### config.mk
export PLATFORM = asap7
export DESIGN_NAME = alu_pwr_domain
export DESIGN_NICKNAME = d
export VERILOG_FILES = /design/src/rtl/alu_pwr_domain.sv
export SDC_FILE = /design/constraint.sdc
export NUM_CORES = 1
export LEC_CHECK = 0
export ABC_AREA = 1
export BUFFER_PORTS_ARGS = -buffer_cell BUFx2_ASAP7_75t_R
export CORE_MARGIN = 1
export CORE_UTILIZATION = 68
export CORNER = BC
export CTS_BUF_LIST = BUFx4_ASAP7_75t_R BUFx8_ASAP7_75t_R
export DETAILED_ROUTE_END_ITERATION = 10
export HOLD_SLACK_MARGIN = 10.0
export PLACE_DENSITY = 0.95
export SETUP_SLACK_MARGIN = 10.0
export SYNTH_ARGS = -nofsm -noshare
export SYNTH_HDL_FRONTEND = slang
export SYNTH_SLANG_ARGS = --single-unit
### constraint.sdc
# times in ps, capacitances in fF
create_clock -name clk -period 1210 [get_ports clk]
set_input_delay 242 -clock clk [delete_from_list [all_inputs] [get_ports clk]]
set_output_delay 242 -clock clk [all_outputs]
set_load 5 [all_outputs]
### src/rtl/alu_pwr_domain.sv
// Power-gated ALU domain: sequenced switch/isolation FSM wrapped around a
// multi-cycle start/busy/done ALU whose output is clamped while isolated.
module alu_pwr_domain #(
    parameter int unsigned     WIDTH         = 16,
    parameter logic [WIDTH-1:0] CLAMP_VAL    = WIDTH'(1),
    parameter int unsigned     PWR_UP_CYCLES = 4,
    parameter int unsigned     ISO_CYCLES    = 2,
    parameter int unsigned     LATENCY       = 2
) (
    input  logic             clk,
    input  logic             rst,
    input  logic             pwr_req,
    input  logic             start,
    input  logic [3:0]       opcode,
    input  logic [WIDTH-1:0] a,
    input  logic [WIDTH-1:0] b,
    output logic             pwr_en,
    output logic             iso_en,
    output logic             pwr_ack,
    output logic             busy,
    output logic             done,
    output logic             err,
    output logic [WIDTH-1:0] result,
    output logic [WIDTH-1:0] clamp_obs
);

    localparam int unsigned SeqMax = (PWR_UP_CYCLES > ISO_CYCLES) ? PWR_UP_CYCLES : ISO_CYCLES;
    localparam int unsigned SeqW   = $clog2(SeqMax + 1);
    localparam int unsigned LatW   = $clog2(LATENCY + 1);
    localparam int unsigned ShW    = $clog2(WIDTH);

    localparam logic [2:0] StOff    = 3'd0;
    localparam logic [2:0] StPwrUp  = 3'd1;
    localparam logic [2:0] StIsoRel = 3'd2;
    localparam logic [2:0] StOn     = 3'd3;
    localparam logic [2:0] StIsoSet = 3'd4;

    logic [2:0]       state_q, state_d;
    logic [SeqW-1:0]  seq_cnt_q, seq_cnt_d;
    logic [LatW-1:0]  lat_cnt_q;
    logic             busy_q, done_q, err_q;
    logic [3:0]       op_q;
    logic [WIDTH-1:0] a_q, b_q, res_q, alu_out;
    logic [ShW-1:0]   shamt;
    logic             complete, accept, reject;

    // A start may be taken on the very edge the previous operation retires.
    assign complete = busy_q && (lat_cnt_q == LatW'(LATENCY - 1));
    assign accept   = start && (state_q == StOn) && (!busy_q || complete);
    assign reject   = start && !accept;

    always_comb begin
        state_d   = state_q;
        seq_cnt_d = seq_cnt_q;
        case (state_q)
            StOff: begin
                if (pwr_req) begin
                    state_d   = StPwrUp;
                    seq_cnt_d = '0;
                end
            end
            StPwrUp: begin
                if (seq_cnt_q == SeqW'(PWR_UP_CYCLES - 1)) begin
                    state_d   = StIsoRel;
                    seq_cnt_d = '0;
                end else begin
                    seq_cnt_d = seq_cnt_q + SeqW'(1);
                end
            end
            StIsoRel: begin
                if (seq_cnt_q == SeqW'(ISO_CYCLES - 1)) begin
                    state_d   = StOn;
                    seq_cnt_d = '0;
                end else begin
                    seq_cnt_d = seq_cnt_q + SeqW'(1);
                end
            end
            StOn: begin
                // Power-down waits for any in-flight or just-accepted operation.
                if (!pwr_req && !busy_q && !accept) begin
                    state_d   = StIsoSet;
                    seq_cnt_d = '0;
                end
            end
            StIsoSet: begin
                if (seq_cnt_q == SeqW'(ISO_CYCLES - 1)) begin
                    state_d   = StOff;
                    seq_cnt_d = '0;
                end else begin
                    seq_cnt_d = seq_cnt_q + SeqW'(1);
                end
            end
            default: begin
                state_d   = StOff;
                seq_cnt_d = '0;
            end
        endcase
    end

    assign shamt = b_q[ShW-1:0];

    always_comb begin
        alu_out = '0;
        case (op_q)
            4'd0:    alu_out = a_q + b_q;
            4'd1:    alu_out = a_q - b_q;
            4'd2:    alu_out = a_q & b_q;
            4'd3:    alu_out = a_q | b_q;
            4'd4:    alu_out = a_q ^ b_q;
            4'd5:    alu_out = a_q << shamt;
            4'd6:    alu_out = a_q >> shamt;
            4'd7:    alu_out = a_q * b_q;
            default: alu_out = '0;
        endcase
    end

    always_ff @(posedge clk) begin
        if (rst) begin
            state_q   <= StOff;
            seq_cnt_q <= '0;
            lat_cnt_q <= '0;
            busy_q    <= 1'b0;
            done_q    <= 1'b0;
            err_q     <= 1'b0;
            op_q      <= '0;
            a_q       <= '0;
            b_q       <= '0;
            res_q     <= '0;
        end else begin
            state_q   <= state_d;
            seq_cnt_q <= seq_cnt_d;
            done_q    <= complete;
            err_q     <= reject;

            if (complete) begin
                res_q <= alu_out;
            end else if (state_d == StOff && state_q != StOff) begin
                res_q <= '0; // domain state is lost when the switch opens
            end

            if (accept) begin
                busy_q    <= 1'b1;
                lat_cnt_q <= '0;
                op_q      <= opcode;
                a_q       <= a;
                b_q       <= b;
            end else if (complete) begin
                busy_q    <= 1'b0;
                lat_cnt_q <= '0;
            end else if (busy_q) begin
                lat_cnt_q <= lat_cnt_q + LatW'(1);
            end
        end
    end

    assign pwr_en    = (state_q != StOff);
    assign iso_en    = (state_q != StOn);
    assign pwr_ack   = (state_q == StOn);
    assign busy      = busy_q;
    assign done      = done_q;
    assign err       = err_q;
    assign result    = iso_en ? CLAMP_VAL : res_q;
    assign clamp_obs = CLAMP_VAL;

endmodule

### asap7_excerpts/config.mk
# Some lines of asap7/config.mk
# The design's config.mk overrides what is set with ?=.
export DONT_USE_CELLS          = *x1p*_ASAP7* *xp*_ASAP7*
export DONT_USE_CELLS          += SDF* ICG*
export IO_PLACER_H             ?= M4
export IO_PLACER_V             ?= M5
export PLACE_DENSITY ?= 0.60
export MIN_ROUTING_LAYER       ?= M2
export MIN_CLK_ROUTING_LAYER   ?= M4
export MAX_ROUTING_LAYER       ?= M7
### asap7_excerpts/tech.lef
# Some lines of asap7/lef/asap7_tech_1x_201209.lef
LAYER M1
  TYPE ROUTING ;
  DIRECTION VERTICAL ;
  PITCH 0.036 ;
  WIDTH 0.018 ;
END M1
LAYER M2
  TYPE ROUTING ;
  DIRECTION HORIZONTAL ;
  WIDTH 0.018 ;
  PITCH 0.045 0.036 ;
END M2
LAYER M3
  TYPE ROUTING ;
  DIRECTION VERTICAL ;
  PITCH 0.036 ;
  WIDTH 0.018 ;
END M3
LAYER M4
  TYPE ROUTING ;
  DIRECTION HORIZONTAL ;
  PITCH 0.048 ;
  WIDTH 0.024 ;
END M4
LAYER M5
  TYPE ROUTING ;
  DIRECTION VERTICAL ;
  PITCH 0.048 ;
  WIDTH 0.024 ;
END M5
LAYER M6
  TYPE ROUTING ;
  DIRECTION HORIZONTAL ;
  PITCH 0.064 ;
  WIDTH 0.032 ;
END M6
LAYER M7
  TYPE ROUTING ;
  DIRECTION VERTICAL ;
  PITCH 0.064 ;
  WIDTH 0.032 ;
  TYPE ROUTING ;
  DIRECTION VERTICAL ;
END M7
# Some lines of asap7/lef/asap7sc7p5t_28_R_1x_220121a.lef
SITE asap7sc7p5t
  CLASS CORE ;
  SIZE 0.054 BY 0.270 ;
END asap7sc7p5t
### asap7_excerpts/setRC.tcl
# Some lines of asap7/setRC.tcl
# kohm/um and fF/um, for estimates until the routed wires are extracted.
set_layer_rc -layer M2 -resistance 4.62311E-02 -capacitance 1.84542E-01
set_layer_rc -layer M3 -resistance 3.63251E-02 -capacitance 1.53955E-01
set_layer_rc -layer M4 -resistance 2.03083E-02 -capacitance 1.89434E-01
set_layer_rc -layer M5 -resistance 1.93005E-02 -capacitance 1.71593E-01
set_layer_rc -layer M6 -resistance 1.18619E-02 -capacitance 1.76146E-01
set_layer_rc -layer M7 -resistance 1.25311E-02 -capacitance 1.47030E-01
set_wire_rc -signal -resistance 3.23151E-02 -capacitance 1.73323E-01
set_wire_rc -clock -resistance 5.13971E-02 -capacitance 1.44549E-01
### asap7_excerpts/cells.lib
/* An excerpt, not the whole library; the values are those that the flow read. Cells: for some kinds
   of gate, the type with the most total area after synthesis (run 1). Some cells of the worst setup
   path after layout (run 1) are included. Delay tables are given for some arcs of that path. Of an
   arc's conditions, only those that set its delay on the path are kept. Further tables are
   examples, with their first few index points only. All files have the units and conditions of the
   first. Everything else is left out. */
/* asap7/lib/NLDM/asap7sc7p5t_INVBUF_RVT_FF_nldm_220122.lib.gz */
library (asap7sc7p5t_INVBUF_RVT_FF_nldm_211120) {
  delay_model : table_lookup;
  capacitive_load_unit (1,ff);
  leakage_power_unit : "1pW";
  time_unit : "1ps";
  voltage_unit : "1V";
  nom_temperature : 0;
  nom_voltage : 0.77;
  operating_conditions (PVT_0P77V_0C) {
    process : 1;
    temperature : 0;
    voltage : 0.77;
  }
  lu_table_template (delay_template_7x7_x1) {
    variable_1 : input_net_transition;
    variable_2 : total_output_net_capacitance;
  }
  cell (INVx1_ASAP7_75t_R) {
    area : 0.04374;
    pin (Y) {
      direction : output;
      function : "!A";
      timing () {
        related_pin : "A";
        timing_sense : negative_unate;
        timing_type : combinational;
        cell_rise (delay_template_7x7_x1) {
          index_1 ("5, 10, 20, 40, 80, 160, 320");
          index_2 ("0.72, 1.44, 2.88, 5.76, 11.52, 23.04, 46.08");
          values ( \
            "5.14806, 7.10554, 10.9386, 18.4988, 33.611, 63.8098, 124.057", \
            "6.61307, 8.77241, 12.5882, 20.1878, 35.2695, 65.3812, 125.717", \
            "8.68634, 11.5546, 16.0743, 23.6779, 38.7117, 68.7532, 129.057", \
            "11.5826, 15.3862, 21.4407, 30.6086, 45.8807, 76.0423, 136.01", \
            "15.5679, 20.7902, 28.861, 41.2033, 59.6935, 89.9615, 149.886", \
            "21.3729, 28.3053, 39.0587, 55.8996, 80.5968, 117.616, 178.899", \
            "30.1036, 39.2435, 53.6985, 75.924, 109.691, 159.007, 233.942" \
          );
        }
      }
    }
    pin (A) {
      direction : input;
      capacitance : 0.683716;
    }
  }
}
/* asap7/lib/NLDM/asap7sc7p5t_SIMPLE_RVT_FF_nldm_211120.lib.gz */
library (asap7sc7p5t_SIMPLE_RVT_FF_nldm_250407) {
  lu_table_template (delay_template_7x7) {
    variable_1 : input_net_transition;
    variable_2 : total_output_net_capacitance;
  }
  cell (FAx1_ASAP7_75t_R) {
    area : 0.20412;
    cell_leakage_power : 145.43;
    leakage_power () {
      value : 145.43;
    }
    pin (CON) {
      direction : output;
      function : "(!A * !B) + (!A * !CI) + (!B * !CI)";
      timing () {
        related_pin : "A";
        timing_sense : negative_unate;
        timing_type : combinational;
        when : "(B * !CI)";
        cell_rise (delay_template_7x7) {
          index_1 ("5, 10, 20, 40, 80, 160, 320");
          index_2 ("0.72, 1.44, 2.88, 5.76, 11.52, 23.04, 46.08");
          values ( \
            "14.0461, 17.826, 25.3027, 40.1653, 69.8588, 129.158, 247.807", \
            "15.4004, 19.193, 26.6919, 41.5799, 71.2777, 130.575, 249.227", \
            "17.8778, 21.6702, 29.188, 44.1122, 73.8166, 133.172, 251.794", \
            "21.6388, 25.9933, 33.9715, 48.9465, 78.7115, 138.073, 256.703", \
            "27.0701, 32.2789, 41.6533, 58.1938, 88.3049, 147.743, 266.43", \
            "34.8214, 41.4563, 52.8938, 72.6557, 106.498, 167.01, 285.841", \
            "46.884, 55.0603, 69.4359, 94.0629, 134.407, 203.157, 324.664" \
          );
        }
      }
    }
    pin (SN) {
      direction : output;
      function : "(A * B * !CI) + (A * !B * CI) + (!A * B * CI) + (!A * !B * !CI)";
    }
    pin (A) {
      direction : input;
      capacitance : 2.04328;
    }
    pin (B) {
      direction : input;
      capacitance : 2.24198;
    }
    pin (CI) {
      direction : input;
      capacitance : 1.65129;
    }
  }
  cell (NOR2x1_ASAP7_75t_R) {
    area : 0.08748;
    cell_leakage_power : 45.8729;
    leakage_power () {
      value : 45.8729;
    }
    pin (Y) {
      direction : output;
      function : "(!A * !B)";
    }
    pin (A) {
      direction : input;
      capacitance : 1.08944;
    }
    pin (B) {
      direction : input;
      capacitance : 1.10419;
    }
  }
  cell (XOR2x2_ASAP7_75t_R) {
    area : 0.16038;
    cell_leakage_power : 157.72;
    leakage_power () {
      value : 157.72;
    }
    pin (Y) {
      direction : output;
      function : "(A * !B) + (!A * B)";
    }
    pin (A) {
      direction : input;
      capacitance : 0.995826;
    }
    pin (B) {
      direction : input;
      capacitance : 1.08174;
    }
  }
}
/* asap7/lib/NLDM/asap7sc7p5t_SEQ_RVT_FF_nldm_220123.lib */
library (asap7sc7p5t_SEQ_RVT_FF_nldm_220123) {
  power_lut_template (passive_power_template_7x1) {
    variable_1 : input_transition_time;
  }
  cell (DFFHQNx1_ASAP7_75t_R) {
    area : 0.2916;
    leakage_power () {
      value : 150.698;
    }
    pin (QN) {
      direction : output;
      function : "IQN";
    }
    pin (CLK) {
      direction : input;
      capacitance : 0.52201;
      internal_power () {
        when : "(!D * !QN)";
        fall_power (passive_power_template_7x1) {
          index_1 ("5, 10, 20");
          values ( \
            "0.729938, 0.724046, 0.718802" \
          );
        }
      }
    }
    pin (D) {
      direction : input;
      capacitance : 0.62135;
    }
    ff (IQN,IQNN) {
      clocked_on : "CLK";
      next_state : "!D";
    }
  }
}
# Word level (Yosys, flattened, before mapping)
# Cells that the tools add are included.
[op_classes] addsub=4 multipliers=1 n_eq_ne=17 n_shift=2 n_mux=17 bitwise=3 reduce_logical=20
[op_table] cell="one-hot mux 16 bit (8 select lines)" n=1
[op_table] cell="two-way mux 16 bit" n=3
[op_table] cell="two-way mux 3 bit" n=9
[op_table] cell="adder 16 bit" n=1
[op_table] cell="bitwise AND 16 bit" n=1
[op_table] cell="equality test 4 x 3 -> 1 bit, second input constant" n=4
[op_table] cell="multiplier 16 x 16 -> 16 bit" n=1
[op_table] cell="bitwise OR 16 bit" n=1
[op_table] cell="left shift 16 x 4 -> 16 bit" n=1
[op_table] cell=">> shifter 16 x 4 -> 16 bit" n=1
[op_table] cell="subtractor 16 bit" n=1
[op_table] cell="XOR 16 bit" n=1
[op_table] cell="one-hot mux 3 bit (5 select lines)" n=1
[op_table] cell="one-hot mux 3 bit (4 select lines)" n=1
[op_table] cell="equality test 3 x 2 -> 1 bit, second input constant" n=3
[op_table] cell="equality test 4 x 2 -> 1 bit, second input constant" n=2
[op_table] cell="logical AND 1 bit" n=7
[op_table] cell="equality test 3 x 1 -> 1 bit, second input constant" n=2
[op_table] cell="zero test 3 bit" n=2
[op_table] cell="equality test 4 x 1 -> 1 bit, second input constant" n=1
[op_table] cell="zero test 4 bit" n=1
[op_table] cell="nonzero test 2 bit" n=2
[op_table] cell="adder 3 x 1 -> 3 bit, second input constant" n=1
[op_table] cell="equality test 3 bit, second input constant" n=1
[op_table] cell="other kinds (12)" n=15
[word_totals] ff_bits=63 inputBits=40 output_inout_bits=38 elab_cells=74

# Longest topological paths before layout
# Gate-level depths: netlist (run 1).
[depth] word_depth=12 ltp_mapped=29 depth_no_buf=24

# Least setup slack after synthesis (run 1)
# No wires, ideal clock.
[synth_path] path_type="flip-flop to flip-flop" startpoint="register b_q[1]" endpoint="register res_q[15]" setup_time_ps=13.8 arrival_ps=618.5 required_time_ps=1196.2 setup_slack_ps=577.8 path_stages_with_launch=26 n_path_buf=5 cell_sequence="DFFHQNx1 > BUFx6f > BUFx2 > BUFx2 > BUFx2 > BUFx2 > NOR2x1 > FAx1 > INVx1 > FAx1 > INVx1 > FAx1 > FAx1 > INVx1 > FAx1 > FAx1 > XOR2x2 > XOR2x2 > XOR2x2 > XOR2x2 > XOR2x2 > XOR2x2 > XOR2x2 > AO21x1 > AOI21x1 > OAI21x1"
[synth_between] elab_chain_len=3
[synth_rtl] item="from (decl)" line="43" text="logic [WIDTH-1:0] a_q, b_q, res_q, alu_out;"
[synth_rtl] item="from (signal assigned)" line="127" text="b_q <= '0;"
[synth_rtl] item="from (signal assigned)" line="146" text="b_q <= b;"
[synth_rtl] item="multiplier 16 x 16 -> 16 bit, or another cell as far along" line="112" text="4'd7: alu_out = a_q * b_q;"
[synth_rtl] item="one-hot mux 16 bit (8 select lines) (*)" line="104" text="case (op_q)"
[synth_rtl] item="two-way mux 16 bit (*)" line="135" text="if (complete) begin"
[synth_rtl] item="to (signal assigned)" line="136" text="res_q <= alu_out;"
[synth_rtl] item="to (decl)" line="43"
# Mark *: on every way between the ends. The rest lies on a longest branch, timed or not.
# A chain may end at the register's enable or synchronous reset.

# Final worst setup path (run 1)
# Ends and elaborated chain as after synthesis.

# Cells and area after synthesis (run 1), for the excerpt's cell types
[synth_cells_by_type] cell_type="DFFHQNx1" n=63 total_area_um2=18.371
[synth_cells_by_type] cell_type="NOR2x1" n=203 total_area_um2=17.758
[synth_cells_by_type] cell_type="FAx1" n=75 total_area_um2=15.309
[synth_cells_by_type] cell_type="XOR2x2" n=91 total_area_um2=14.595
[synth_cells_by_type] cell_type="INVx1" n=212 total_area_um2=9.273
[synth_cells_by_type] cell_type="other types (36)" n=740 total_area_um2=73.002
[synth_cells_by_type] cell_type="total" n=1384 total_area_um2=148.308

# Cell delays on the worst setup path of the routed design (run 1)
# Loads are pin plus wire capacitance. Wire resistance can move a delay away from a plain table lookup.
[layout_launch] path_type="flip-flop to flip-flop" launch_clock_arrival_ps=46.3
[layout_arcs] cell_type="DFFHQNx1" arc="CLK->QN" edge_in_out="rise->rise" input_wire_delay_ps=0.0 input_slew_ps=15.2 fanout=1 load_cap_fF=0.74 cell_delay_ps=36.7 out_arrival_ps=83.0
[layout_arcs] cell_type="BUFx3" arc="A->Y" edge_in_out="rise->rise" input_wire_delay_ps=0.1 input_slew_ps=12.4 fanout=52 load_cap_fF=51.60 cell_delay_ps=49.2 out_arrival_ps=132.2
[layout_arcs] cell_type="INVx1" arc="A->Y" edge_in_out="rise->fall" input_wire_delay_ps=24.8 input_slew_ps=137.5 fanout=34 load_cap_fF=32.52 cell_delay_ps=115.3 out_arrival_ps=272.4
[layout_arcs] cell_type="NAND2x1" arc="B->Y" edge_in_out="fall->rise" input_wire_delay_ps=2.0 input_slew_ps=191.3 fanout=1 load_cap_fF=2.40 cell_delay_ps=41.9 out_arrival_ps=316.3
[layout_arcs] cell_type="FAx1" arc="B->SN" edge_in_out="rise->fall" input_wire_delay_ps=0.2 input_slew_ps=48.3 fanout=1 load_cap_fF=2.12 cell_delay_ps=56.0 out_arrival_ps=372.5
[layout_arcs] cell_type="FAx1" arc="A->CON" edge_in_out="fall->rise" input_wire_delay_ps=0.1 input_slew_ps=46.0 fanout=1 load_cap_fF=1.19 cell_delay_ps=25.4 out_arrival_ps=398.0
[layout_arcs] cell_type="FAx1" arc="CON->SN" edge_in_out="rise->fall" input_wire_delay_ps=0.0 input_slew_ps=34.1 fanout=1 load_cap_fF=0.96 cell_delay_ps=14.2 out_arrival_ps=412.2
[layout_arcs] cell_type="INVx1" arc="A->Y" edge_in_out="fall->rise" input_wire_delay_ps=0.1 input_slew_ps=28.6 fanout=1 load_cap_fF=2.28 cell_delay_ps=16.1 out_arrival_ps=428.4
[layout_arcs] cell_type="FAx1" arc="A->SN" edge_in_out="rise->fall" input_wire_delay_ps=0.2 input_slew_ps=20.8 fanout=1 load_cap_fF=2.22 cell_delay_ps=49.3 out_arrival_ps=477.9
[layout_arcs] cell_type="FAx1" arc="A->CON" edge_in_out="fall->rise" input_wire_delay_ps=0.2 input_slew_ps=47.6 fanout=1 load_cap_fF=1.09 cell_delay_ps=25.0 out_arrival_ps=503.1
[layout_arcs] cell_type="FAx1" arc="CON->SN" edge_in_out="rise->fall" input_wire_delay_ps=0.0 input_slew_ps=36.7 fanout=1 load_cap_fF=1.04 cell_delay_ps=15.0 out_arrival_ps=518.1
[layout_arcs] cell_type="INVx1" arc="A->Y" edge_in_out="fall->rise" input_wire_delay_ps=0.1 input_slew_ps=29.5 fanout=1 load_cap_fF=2.47 cell_delay_ps=17.0 out_arrival_ps=535.2
[layout_arcs] cell_type="FAx1" arc="B->SN" edge_in_out="rise->fall" input_wire_delay_ps=0.2 input_slew_ps=21.9 fanout=1 load_cap_fF=2.13 cell_delay_ps=48.5 out_arrival_ps=583.9
[layout_arcs] cell_type="FAx1" arc="A->CON" edge_in_out="fall->rise" input_wire_delay_ps=0.1 input_slew_ps=46.6 fanout=1 load_cap_fF=1.02 cell_delay_ps=24.4 out_arrival_ps=608.4
[layout_arcs] cell_type="XOR2x2" arc="A->Y" edge_in_out="rise->rise" input_wire_delay_ps=0.1 input_slew_ps=32.7 fanout=1 load_cap_fF=1.21 cell_delay_ps=29.6 out_arrival_ps=638.0
[layout_arcs] cell_type="XOR2x2" arc="A->Y" edge_in_out="rise->rise" input_wire_delay_ps=0.1 input_slew_ps=8.6 fanout=1 load_cap_fF=1.09 cell_delay_ps=23.9 out_arrival_ps=662.0
[layout_arcs] cell_type="XOR2x2" arc="A->Y" edge_in_out="rise->rise" input_wire_delay_ps=0.1 input_slew_ps=8.1 fanout=1 load_cap_fF=1.31 cell_delay_ps=24.1 out_arrival_ps=686.3
[layout_arcs] cell_type="XOR2x2" arc="B->Y" edge_in_out="rise->rise" input_wire_delay_ps=0.1 input_slew_ps=8.5 fanout=1 load_cap_fF=1.29 cell_delay_ps=24.6 out_arrival_ps=711.0
[layout_arcs] cell_type="XOR2x2" arc="B->Y" edge_in_out="rise->rise" input_wire_delay_ps=0.1 input_slew_ps=8.5 fanout=1 load_cap_fF=1.02 cell_delay_ps=24.1 out_arrival_ps=735.2
[layout_arcs] cell_type="XOR2x2" arc="A->Y" edge_in_out="rise->rise" input_wire_delay_ps=0.1 input_slew_ps=7.6 fanout=1 load_cap_fF=1.14 cell_delay_ps=23.7 out_arrival_ps=759.0
[layout_arcs] cell_type="XOR2x2" arc="B->Y" edge_in_out="rise->rise" input_wire_delay_ps=0.1 input_slew_ps=8.0 fanout=1 load_cap_fF=1.07 cell_delay_ps=24.0 out_arrival_ps=783.1
[layout_arcs] cell_type="AO21x1" arc="A1->Y" edge_in_out="rise->rise" input_wire_delay_ps=0.1 input_slew_ps=7.8 fanout=1 load_cap_fF=1.36 cell_delay_ps=14.8 out_arrival_ps=798.0
[layout_arcs] cell_type="AOI21x1" arc="B->Y" edge_in_out="rise->fall" input_wire_delay_ps=0.2 input_slew_ps=13.0 fanout=1 load_cap_fF=1.37 cell_delay_ps=8.5 out_arrival_ps=806.7
[layout_arcs] cell_type="OAI21x1" arc="A2->Y" edge_in_out="fall->rise" input_wire_delay_ps=0.2 input_slew_ps=13.0 fanout=1 load_cap_fF=0.83 cell_delay_ps=9.6 out_arrival_ps=816.4
[layout_capture] arrival_ps=816.5 required_time_ps=1246.6 setup_slack_ps=430.0

==> metrics, run 1 <==
worst path cell trace=BUFx3 -> INVx1 -> NAND2x1 -> FAx1 -> FAx1 -> INVx1 -> FAx1 -> FAx1 -> INVx1 -> FAx1 -> FAx1 -> XOR2x2 -> XOR2x2 -> XOR2x2 -> XOR2x2 -> XOR2x2 -> XOR2x2 -> XOR2x2 -> AO21x1 -> AOI21x1 -> OAI21x1; ANT nets after route=0; vias in the first global route=roughly 11000; # clock sinks=63; num ports=78; Tmin final=between 700 and 800 ps; top cells by area, synth=DFFHQNx1 12%, NOR2x1 12%, FAx1 10%; status=finished, final reports clean; Num CTS Buffers=9; Power Dens Cells=approximately 1000 mW/mm²; Adder-Cell Fraction of Synth Area=a little over a tenth; most frequent cells after synthesis=212 x INVx1, 203 x NOR2x1, 110 x OA21x2; # setup viols final=0; CTS tree=built; dpl ws=463 ps; Total GRT Usage=15.0%; Worst path max stage delay=115 ps; Core ar.=around 210 µm²; Worst R2R Path Depth=21; Post-CTS Setup Inserts=0; r2r endpoint=res_q[15]; Simple-Gate Fraction of Synth Area=28.6%; Die Wd=between 15 and 20 µm; sequential area share after synthesis=around an eighth; Worst setup EP type=register; post-route cell area=between 150 and 200 µm²; Syn Area/Cell=approximately 0.11 µm²; kind of critical path=register to register; Skew-Pair Late Insertion Delay=around 49 ps; Synth async-reset ratio=0%; Worst Path Arrival=around 820 ps; CP startpoint kind=register; Post-CTS Hold Buffers=0; post-synthesis compound-gate area fraction=between 20% and 30%; hold depth=1; Tcrit/Tclk final=approximately 64%; final wirelength=between 3000 and 4000 µm; reg2reg start=b_q[1]; post-synth top area share=12.4%; Detailed Routing Iterations Pass 1=4; vias per std cell=around 7.9; ratio of cells with drive above 1 in the final layout=between 20 and 30%; FP Rows=54; Root Buffer=BUFx4; Ys Warns=1; WP data required=between 1000 and 1500 ps; Via Count=around 12000; most instantiated library cell after synthesis=INVx1; n_diodes=0; dpl hpwl=2790 µm; Clk pin slew, worst setup/hold paths=15 ps; die area=281 µm²; Hold Path Class=register to register; die height=between 15 and 20 µm; worst slew pin tran=around 220 ps; Slew HR=around 31%; ys flop type=DFFHQNx1; max_cap viols=0; Final Hold Viols=0; global route overflow=0; Area growth syn-to-layout=1.85%; Hold Slack=approximately 39 ps; routability cong.=~0.65; Lkg Pwr=113 nW; count of cell types in the netlist=41; RSZ-0062 raised after global routing=false; First DRT Iteration DRCs=around 330; clock skew=3.91 ps; hold_sp=lat_cnt_q[1]; Reg2Reg Setup Slack=~430 ps; largest net degree at the start of global routing=55; cell mode on critical path=XOR2x2; post-synth top area cell=DFFHQNx1; Starting Density=69.0%; per-cell routed wire length=roughly 2.3 µm; Synth Instances=between 1000 and 1500; CTS H-tree lvls=3; Max Clk Rate=between 1000 and 1500 MHz; XOR/XNOR Fraction of Synth Area=between 10 and 15%; setup TNS=0 ps; Syn Std Cell Area=approximately 150 µm²; Min-Delay Endpoint=lat_cnt_q[1]; max-slew violations=0; Remaining DRCs=0; crit path max-delay cell type=INVx1; Max IR drop VDD=0.655 mV; Seq cells post-synth=63; Layout Nets=between 1000 and 1500; clock buffer depth=2; number of gates resized after CTS=0; input/output buffers=slightly above 60; first-pass GRT wire length=between 5000 and 6000 µm; Final WS setup=about 430 ps; Critical Path Fanout Max=between 50 and 60; Post-DP Area=between 100 and 150 µm²; overall power=0.152 mW; main combinational cell family by area after synthesis=simple AND/OR/NAND/NOR gates
## flip-flops by register name, summed over array words and instances, names as in the netlist
register and cells:
a_q 16, err 1, seq_cnt_q 3, done 1
state_q 3, b_q 16, op_q 4, busy 1
res_q 16, lat_cnt_q 2
## layout make-up
class                      count  area [µm²]
multi-input combinational   1005         113
fill                        1003        63.9
sequential                    63        18.4
inverter                     216        9.54
timing repair buffer          65        4.80
tap                          108        3.15
clock buffer                  12        1.37
tie                           16       0.700
clock inverter                 3       0.219
## per-layer routing
metal	track usage [%]	routed length, µm
M2	31.7	988
M3	32.2	1780
M5	3.63	138
M7	0	0
M6	0	10
M4	4.99	573
## cells by family after synthesis
group | count (synthesis)
simple gates | 465
compound gates | 360
buf+inv | 314
xor+xnor | 104
fa+ha+maj | 76
flops | 63
other cells | 2
## worst max-delay path by stage
stage                 from        end  slack, ps  cells after the start
floorplan           b_q[1]  res_q[15]        578                     25
global placement    b_q[1]  res_q[15]        472                     21
detailed placement  b_q[1]  res_q[15]        463                     21
CTS                 b_q[1]  res_q[15]        461                     21
global route        b_q[1]  res_q[15]        430                     21
finish              b_q[1]  res_q[15]        430                     21
## placed cells by master (no fill, tap or decap), types with 4 or more instances in the layout
cell type  count
NAND3x1        8
BUFx2         61
BUFx3          4
OAI21x1       49
AOI21x1       49
AO21x1        98
NAND2x1       87
INVx2          4
NOR2x2         4
AO32x1        21
OA211x2        9
BUFx4         10
OR5x1          5
XOR2x2        91
AOI22x1        7
AND3x1        45
XNOR2x2       11
OA21x2       110
FAx1          75
OR4x1         10
AO221x1        5
TIELOx1       15
AO22x1         4
DFFHQNx1      63
NOR2x1       203
AND2x2        89
OR2x2          4
INVx1        212
## report_power, final
part	internal (mW)	total, mW	switching [mW]
clock	0.0282	0.0577	0.0295
sequential	0.0788	0.0792	0.000436
combinational	0.00598	0.0155	0.00946
total	0.113	0.152	0.0394
## worst max-delay path, delay by kind of cell, from the launching register on
kind / cells / cell delay [ps]
adder cells (fa/ha/maj): 6 / 258
buffers and inverters: 4 / 198
XOR/XNOR: 7 / 174
AND/OR/NAND/NOR: 1 / 42
flip-flops: 1 / 37
AO/OA/AOI/OAI: 3 / 33
## per-stage QoR
step	cells	utilization (%)
CTS	1488	70.3
global placement	1473	69.5
detailed placement	1473	69.5
global route	1488	70.3
floorplan	1398	-
finish	1488	70.3
(Power assumes the default switching activity.)
==> inputs of run 2 (changes only) <==
--- a/config.mk
+++ b/config.mk
@@ -8,12 +8,12 @@
 export ABC_AREA = 1
 export BUFFER_PORTS_ARGS = -buffer_cell BUFx2_ASAP7_75t_R
 export CORE_MARGIN = 1
-export CORE_UTILIZATION = 68
+export CORE_UTILIZATION = 57
 export CORNER = BC
 export CTS_BUF_LIST = BUFx4_ASAP7_75t_R BUFx8_ASAP7_75t_R
 export DETAILED_ROUTE_END_ITERATION = 10
 export HOLD_SLACK_MARGIN = 10.0
-export PLACE_DENSITY = 0.95
+export PLACE_DENSITY = 0.92
 export SETUP_SLACK_MARGIN = 10.0
 export SYNTH_ARGS = -nofsm -noshare
 export SYNTH_HDL_FRONTEND = slang
==> constraint.sdc (replaced) <==
# times in ps, capacitances in fF
create_clock -name clk -period 627 [get_ports clk]
set_input_delay 125.4 -clock clk [delete_from_list [all_inputs] [get_ports clk]]
set_output_delay 125.4 -clock clk [all_outputs]
set_load 5 [all_outputs]
==> metrics, run 2 (synthesis results as in run 1) <==
status=finished, final reports clean (unchanged); largest registers=a_q (16), b_q (16), res_q (16) (unchanged); setup TNS=0 ps (unchanged); die area=329 µm² (was 281 µm²); Max Clk Rate=1670 MHz (was 1280 MHz); Worst setup EP type=register (unchanged); routability cong.=0.661 (was 0.655); Final WS setup=27.5 ps (was 430 ps); Root Buffer=BUFx4 (unchanged); WP buf/inv=4 (unchanged); # clock sinks=63 (unchanged); largest net degree at the start of global routing=45 (was 55); WP data required=662 ps (was 1247 ps); Inst Count DP=1520 (was 1473); worst path cell trace=BUFx10 -> INVx1 -> NAND2x1 -> FAx1 -> FAx1 -> INVx1 -> FAx1 -> FAx1 -> INVx1 -> FAx1 -> FAx1 -> XOR2x2 -> XOR2x2 -> XOR2x2 -> XOR2x2 -> XOR2x2 -> XOR2x2 -> XOR2x2 -> AO21x1 -> AOI21x1 -> OAI21x1 (was BUFx3 -> INVx1 -> NAND2x1 -> FAx1 -> FAx1 -> INVx1 -> FAx1 -> FAx1 -> INVx1 -> FAx1 -> FAx1 -> XOR2x2 -> XOR2x2 -> XOR2x2 -> XOR2x2 -> XOR2x2 -> XOR2x2 -> XOR2x2 -> AO21x1 -> AOI21x1 -> OAI21x1); ANT nets after route=0 (unchanged); FP Rows=59 (was 54); vias in the first global route=11100 (was 10700); clock skew=4.83 ps (was 3.91 ps); Hold Slack=37.9 ps (was 38.8 ps); clock buffer depth=2 (unchanged); n_diodes=0 (unchanged); crit path max-delay cell type=FAx1 (was INVx1); Num CTS Buffers=9 (unchanged); CP delay by family, top=adder cells (unchanged); Tcrit/Tclk final=95.6% (was 64.5%); Skew-Pair Late Insertion Delay=50 ps (was 49 ps); Remaining DRCs=0 (unchanged); CTS tree=built (unchanged); CTS H-tree lvls=3 (unchanged); Final Hold Viols=0 (unchanged); fin cells=1536 (was 1488); Via Count=12000 (was 11700); dpl ws=20.8 ps (was 463 ps); Area growth syn-to-layout=4.57% (was 1.85%); Slew HR=35.3% (was 30.9%); worst slew pin tran=207 ps (was 221 ps); num ports=78 (unchanged); Tmin final=600 ps (was 780 ps); Worst Path Arrival=635 ps (was 817 ps); First DRT Iteration DRCs=332 (was 325); Power Dens Cells=1930 mW/mm² (was 1010 mW/mm²); Detailed Routing Iterations Pass 1=4 (unchanged); Core ar.=256 µm² (was 215 µm²); commonest non-fill, non-tap cell in the layout=INVx1 (unchanged); Starting Density=57.9% (was 69.0%); ratio of cells with drive above 1 in the final layout=31.9% (was 29.7%); die height=18.1 µm (was 16.8 µm); Lkg Pwr=120 nW (was 113 nW); dpl hpwl=2950 µm (was 2790 µm); Critical Path Fanout Max=27 (was 52); max_cap viols=0 (unchanged); global route overflow=0 (unchanged); input/output buffers=61 (unchanged); Layout Nets=1528 (was 1491); vias per std cell=7.80 (was 7.86); cell mode on critical path=XOR2x2 (unchanged); Worst path max stage delay=53 ps (was 115 ps); kind of critical path=register to register (unchanged); Die Wd=18.1 µm (was 16.8 µm); RSZ-0062 raised after global routing=false (unchanged); first-pass GRT wire length=5600 µm (was 5420 µm); per-cell routed wire length=2.34 µm (about the same); Total GRT Usage=13.4% (was 15.0%); CP startpoint kind=register (unchanged); Hold Path Class=register to register (unchanged); # setup viols final=0 (unchanged); commonest non-fill, non-tap cells in the layout=211 x INVx1, 203 x NOR2x1, 110 x OA21x2 (was 212 x INVx1, 203 x NOR2x1, 110 x OA21x2); Max IR drop VDD=1.46 mV (was 0.655 mV); Clk pin slew, worst setup/hold paths=17 ps (was 15 ps); final wirelength=3590 µm (was 3490 µm); max-slew violations=0 (unchanged)
[run 2: changes by cell type in the layout (fill, tap and decap cells not counted)]
| cell | previous run | this run |
|---|---|---|
| INVx3 | 1 | 0 |
| BUFx3 | 4 | 36 |
| BUFx6f | 0 | 4 |
| DFFHQNx1 | 63 | 59 |
| BUFx10 | 0 | 1 |
| DFFHQNx2 | 0 | 4 |
| BUFx4 | 10 | 11 |
| INVx1 | 212 | 211 |
| INVx2 | 4 | 6 |
[run 2: report_power, final]
part / switching (mW) / internal, mW / total [mW]
clock network: 0.0584 / 0.0577 / 0.116
registers: 0.000739 / 0.152 / 0.153
logic: 0.0183 / 0.0116 / 0.0301
[run 2: path summary, 6_finish.rpt]
check               startpoint           end  slack, ps  cells after the start
hold reg to reg   lat_cnt_q[1]  lat_cnt_q[1]         38                      1
setup reg to reg        b_q[1]     res_q[15]         27                     21
setup / recovery        b_q[1]     res_q[15]         27                     21
hold / removal    lat_cnt_q[1]  lat_cnt_q[1]         38                      1
[run 2: layout make-up]
type / instances / area [µm²]
sequential: 63 / 18.4
multi-input combinational: 1005 / 113
inverter: 216 / 9.55
clock inverter: 3 / 0.204
fill: 1206 / 101
tap: 118 / 3.44
tie: 16 / 0.700
timing repair buffer: 102 / 8.38
clock buffer: 13 / 1.47
[run 2: metal layers]
metal,wire length [µm],track usage (%)
M2,981,28.9
M3,1830,28.7
M4,633,4.19
M5,141,3.47
M6,8,0
M7,0,0
[run 2: worst register-to-register path, stage by stage (launching register included)]
cell	delay [ps]
DFFHQNx1	40
BUFx10	24
INVx1	16
NAND2x1	15
FAx1	54
FAx1	43
INVx1	16
FAx1	45
FAx1	40
INVx1	16
FAx1	44
FAx1	26
XOR2x2	30
XOR2x2	24
XOR2x2	24
XOR2x2	25
XOR2x2	24
XOR2x2	24
XOR2x2	24
AO21x1	15
AOI21x1	8
OAI21x1	9
[run 2: stage by stage]
step	power, mW	util [%]	cell area, µm²
detailed placement	0.188	59.8	153
global route	0.304	60.5	155
floorplan	0.183	-	149
global placement	0.188	59.8	153
CTS	0.298	60.4	155
finish	0.299	60.5	155
[run 2: what timing repair did]
item,CTS,global route
hold endpoints to repair,0,0
setup buffers,0,0
hold buffers,0,0
setup endpoints to repair,0,1
gates resized for setup,0,6
==> inputs of run 3 (changes only) <==
--- a/config.mk
+++ b/config.mk
@@ -7,13 +7,15 @@
 export LEC_CHECK = 0
 export ABC_AREA = 1
 export BUFFER_PORTS_ARGS = -buffer_cell BUFx2_ASAP7_75t_R
+export CAP_MARGIN = 20
 export CORE_MARGIN = 1
-export CORE_UTILIZATION = 57
+export CORE_UTILIZATION = 29
 export CORNER = BC
 export CTS_BUF_LIST = BUFx4_ASAP7_75t_R BUFx8_ASAP7_75t_R
+export CTS_CLUSTER_DIAMETER = 30
 export DETAILED_ROUTE_END_ITERATION = 10
 export HOLD_SLACK_MARGIN = 10.0
-export PLACE_DENSITY = 0.92
+export PLACE_DENSITY = 0.59
 export SETUP_SLACK_MARGIN = 10.0
 export SYNTH_ARGS = -nofsm -noshare
 export SYNTH_HDL_FRONTEND = slang
==> metrics, run 3 (synthesis results as in run 1) <==
Max IR drop VDD=1.41 mV (was 1.46 mV); routability cong.=0.631 (was 0.661); Power Dens Cells=2100 mW/mm² (was 1930 mW/mm²); Slew HR=34.5% (was 35.3%); Worst R2R Path Depth=20 (was 21); num ports=78 (unchanged); ANT nets after route=0 (unchanged); setup TNS=0 ps (unchanged); Root Buffer=BUFx8 (was BUFx4); CTS tree=built (unchanged); Worst setup EP type=register (unchanged); Via Count=11600 (was 12000); crit path max-delay cell type=DFFHQNx1 (was FAx1); Max Clk Rate=1690 MHz (was 1670 MHz); status=finished, final reports clean (unchanged); Skew-Pair Late Insertion Delay=44 ps (was 50 ps); Core ar.=506 µm² (was 256 µm²); die area=606 µm² (was 329 µm²); worst path cell trace=INVx2 -> NAND2x1 -> FAx1 -> FAx1 -> INVx1 -> FAx1 -> FAx1 -> INVx1 -> FAx1 -> FAx1 -> XOR2x2 -> XOR2x2 -> XOR2x2 -> XOR2x2 -> XOR2x2 -> XOR2x2 -> XOR2x2 -> AO21x1 -> AOI21x1 -> OAI21x1 (was BUFx10 -> INVx1 -> NAND2x1 -> FAx1 -> FAx1 -> INVx1 -> FAx1 -> FAx1 -> INVx1 -> FAx1 -> FAx1 -> XOR2x2 -> XOR2x2 -> XOR2x2 -> XOR2x2 -> XOR2x2 -> XOR2x2 -> XOR2x2 -> AO21x1 -> AOI21x1 -> OAI21x1); Die Wd=24.6 µm (was 18.1 µm); CTS H-tree lvls=3 (unchanged); clock buffer depth=2 (unchanged); internal power=0.244 mW (was 0.221 mW); Worst Path Arrival=622 ps (was 635 ps); Detailed Routing Iterations Pass 1=4 (unchanged); vias in the first global route=10500 (was 11100); Area growth syn-to-layout=6.13% (was 4.57%); Tmin final=592 ps (was 600 ps); FP Rows=83 (was 59); First DRT Iteration DRCs=288 (was 332); Worst path max stage delay=55 ps (was 53 ps); Tcrit/Tclk final=94.5% (was 95.6%); Num CTS Buffers=9 (unchanged); dpl hpwl=3230 µm (was 2950 µm); cell mode on critical path=XOR2x2 (unchanged); Starting Density=29.3% (was 57.9%); commonest non-fill, non-tap cells in the layout=211 x INVx1, 203 x NOR2x1, 110 x OA21x2 (unchanged); Hold Path Class=register to register (unchanged); n_diodes=0 (unchanged); final wirelength=3970 µm (was 3590 µm); Lkg Pwr=121 nW (was 120 nW); Layout Nets=1533 (was 1528); global route overflow=0 (unchanged); input/output buffers=61 (unchanged); Comb power frac=9.2% (was 10.1%); Critical Path Fanout Max=8 (was 27); ratio of cells with drive above 1 in the final layout=32.0% (was 31.9%); Remaining DRCs=0 (unchanged); Post-DP Area=155 µm² (was 153 µm²); clock skew=4.06 ps (was 4.83 ps); overall power=0.330 mW (was 0.299 mW); RSZ-0062 raised after global routing=false (unchanged); per-cell routed wire length=2.50 µm (was 2.34 µm); switching share of power=26.1% (was 25.9%); Psw=0.0860 mW (was 0.0775 mW); # clock sinks=63 (unchanged); vias per std cell=7.31 (was 7.80); Final Hold Viols=0 (unchanged); Clk pin slew, worst setup/hold paths=13 ps (was 17 ps); largest registers=a_q (16), b_q (16), res_q (16) (unchanged); hold depth=1 (unchanged); Reg power frac=46.5% (was 51.1%); kind of critical path=register to register (unchanged); die height=24.6 µm (was 18.1 µm); commonest non-fill, non-tap cell in the layout=INVx1 (unchanged); Total GRT Usage=7.83% (was 13.4%); largest net degree at the start of global routing=44 (was 45); first-pass GRT wire length=5930 µm (was 5600 µm); max_cap viols=0 (unchanged); post-route cell area=157 µm² (was 155 µm²); worst slew pin tran=210 ps (was 207 ps); Post-CTS Hold Buffers=0 (unchanged); max-slew violations=0 (unchanged); CP startpoint kind=register (unchanged); WP data required=657 ps (was 662 ps); # setup viols final=0 (unchanged); Clk pwr share=44.3% (was 38.8%)
## run 3: cell count changes in the layout (fill, tap and decap cells not counted)
| cell | previous run | this run |
|---|---|---|
| BUFx6f | 4 | 5 |
| BUFx10 | 1 | 0 |
| DFFHQNx1 | 59 | 61 |
| DFFHQNx2 | 4 | 2 |
| INVx3 | 0 | 1 |
| INVx2 | 6 | 5 |
| BUFx8 | 2 | 10 |
| BUFx3 | 36 | 41 |
| INVx4 | 2 | 4 |
| BUFx4 | 11 | 1 |
## run 3: stage by stage
stage,cells,hold slack [ps],utilization (%),setup WS [ps]
finish,1589,37.2,31.1,34.6
global route,1589,38.9,31.1,12.9
CTS,1587,37.2,31.1,20.0
detailed placement,1571,36.8,30.6,23.2
global placement,1571,36.4,30.6,23.9
floorplan,1398,35.3,-,11.0
## run 3: layer usage
metal	track usage (%)	vias to the layer above	wire length, µm
M7	0	-	0
M6	0	0	1
M5	0.899	2	49
M4	1.80	67	386
M3	16.4	718	2000
M2	18.6	6547	1530
M1	-	4278	-
## run 3: power groups by stage
| stage | clock network [mW] | logic (mW) | registers, mW |
|---|---|---|---|
| floorplan | 0 | 0.0248 | 0.158 |
| global placement | 0 | 0.0299 | 0.158 |
| detailed placement | 0 | 0.0302 | 0.158 |
| CTS | 0.147 | 0.0303 | 0.154 |
| global route | 0.153 | 0.0316 | 0.153 |
| finish | 0.146 | 0.0303 | 0.153 |
## run 3: final timing paths
| path | endpoint | from | slack (ps) |
|---|---|---|---|
| setup / recovery | res_q[15] | a_q[12] | 35 |
| hold reg to reg | lat_cnt_q[1] | lat_cnt_q[1] | 37 |
| hold / removal | lat_cnt_q[1] | lat_cnt_q[1] | 37 |
| setup reg to reg | res_q[15] | a_q[12] | 35 |
## run 3: critical path, delay by kind of cell, from the launching register on
kind,cells,cell delay [ps]
adders and majority gates,6,248
AOI/OAI and AO/OA,3,32
DFF,1,54
and+or+nand+nor,1,17
buffers and inverters,3,51
xor gates and xnor gates,7,174
## run 3: layout make-up
| class | instances | area, µm² |
|---|---|---|
| multi-input combinational | 1005 | 113 |
| timing repair buffer | 107 | 8.76 |
| clock buffer | 11 | 1.85 |
| sequential | 63 | 18.4 |
| clock inverter | 5 | 0.394 |
| tie | 16 | 0.700 |
| inverter | 216 | 9.55 |
| fill | 2452 | 348 |
| tap | 166 | 4.84 |
## run 3: timing repair
action                                  CTS  global route
endpoints found under the setup margin    0             1
setup buffers                             0             2
resized for setup                         0             3
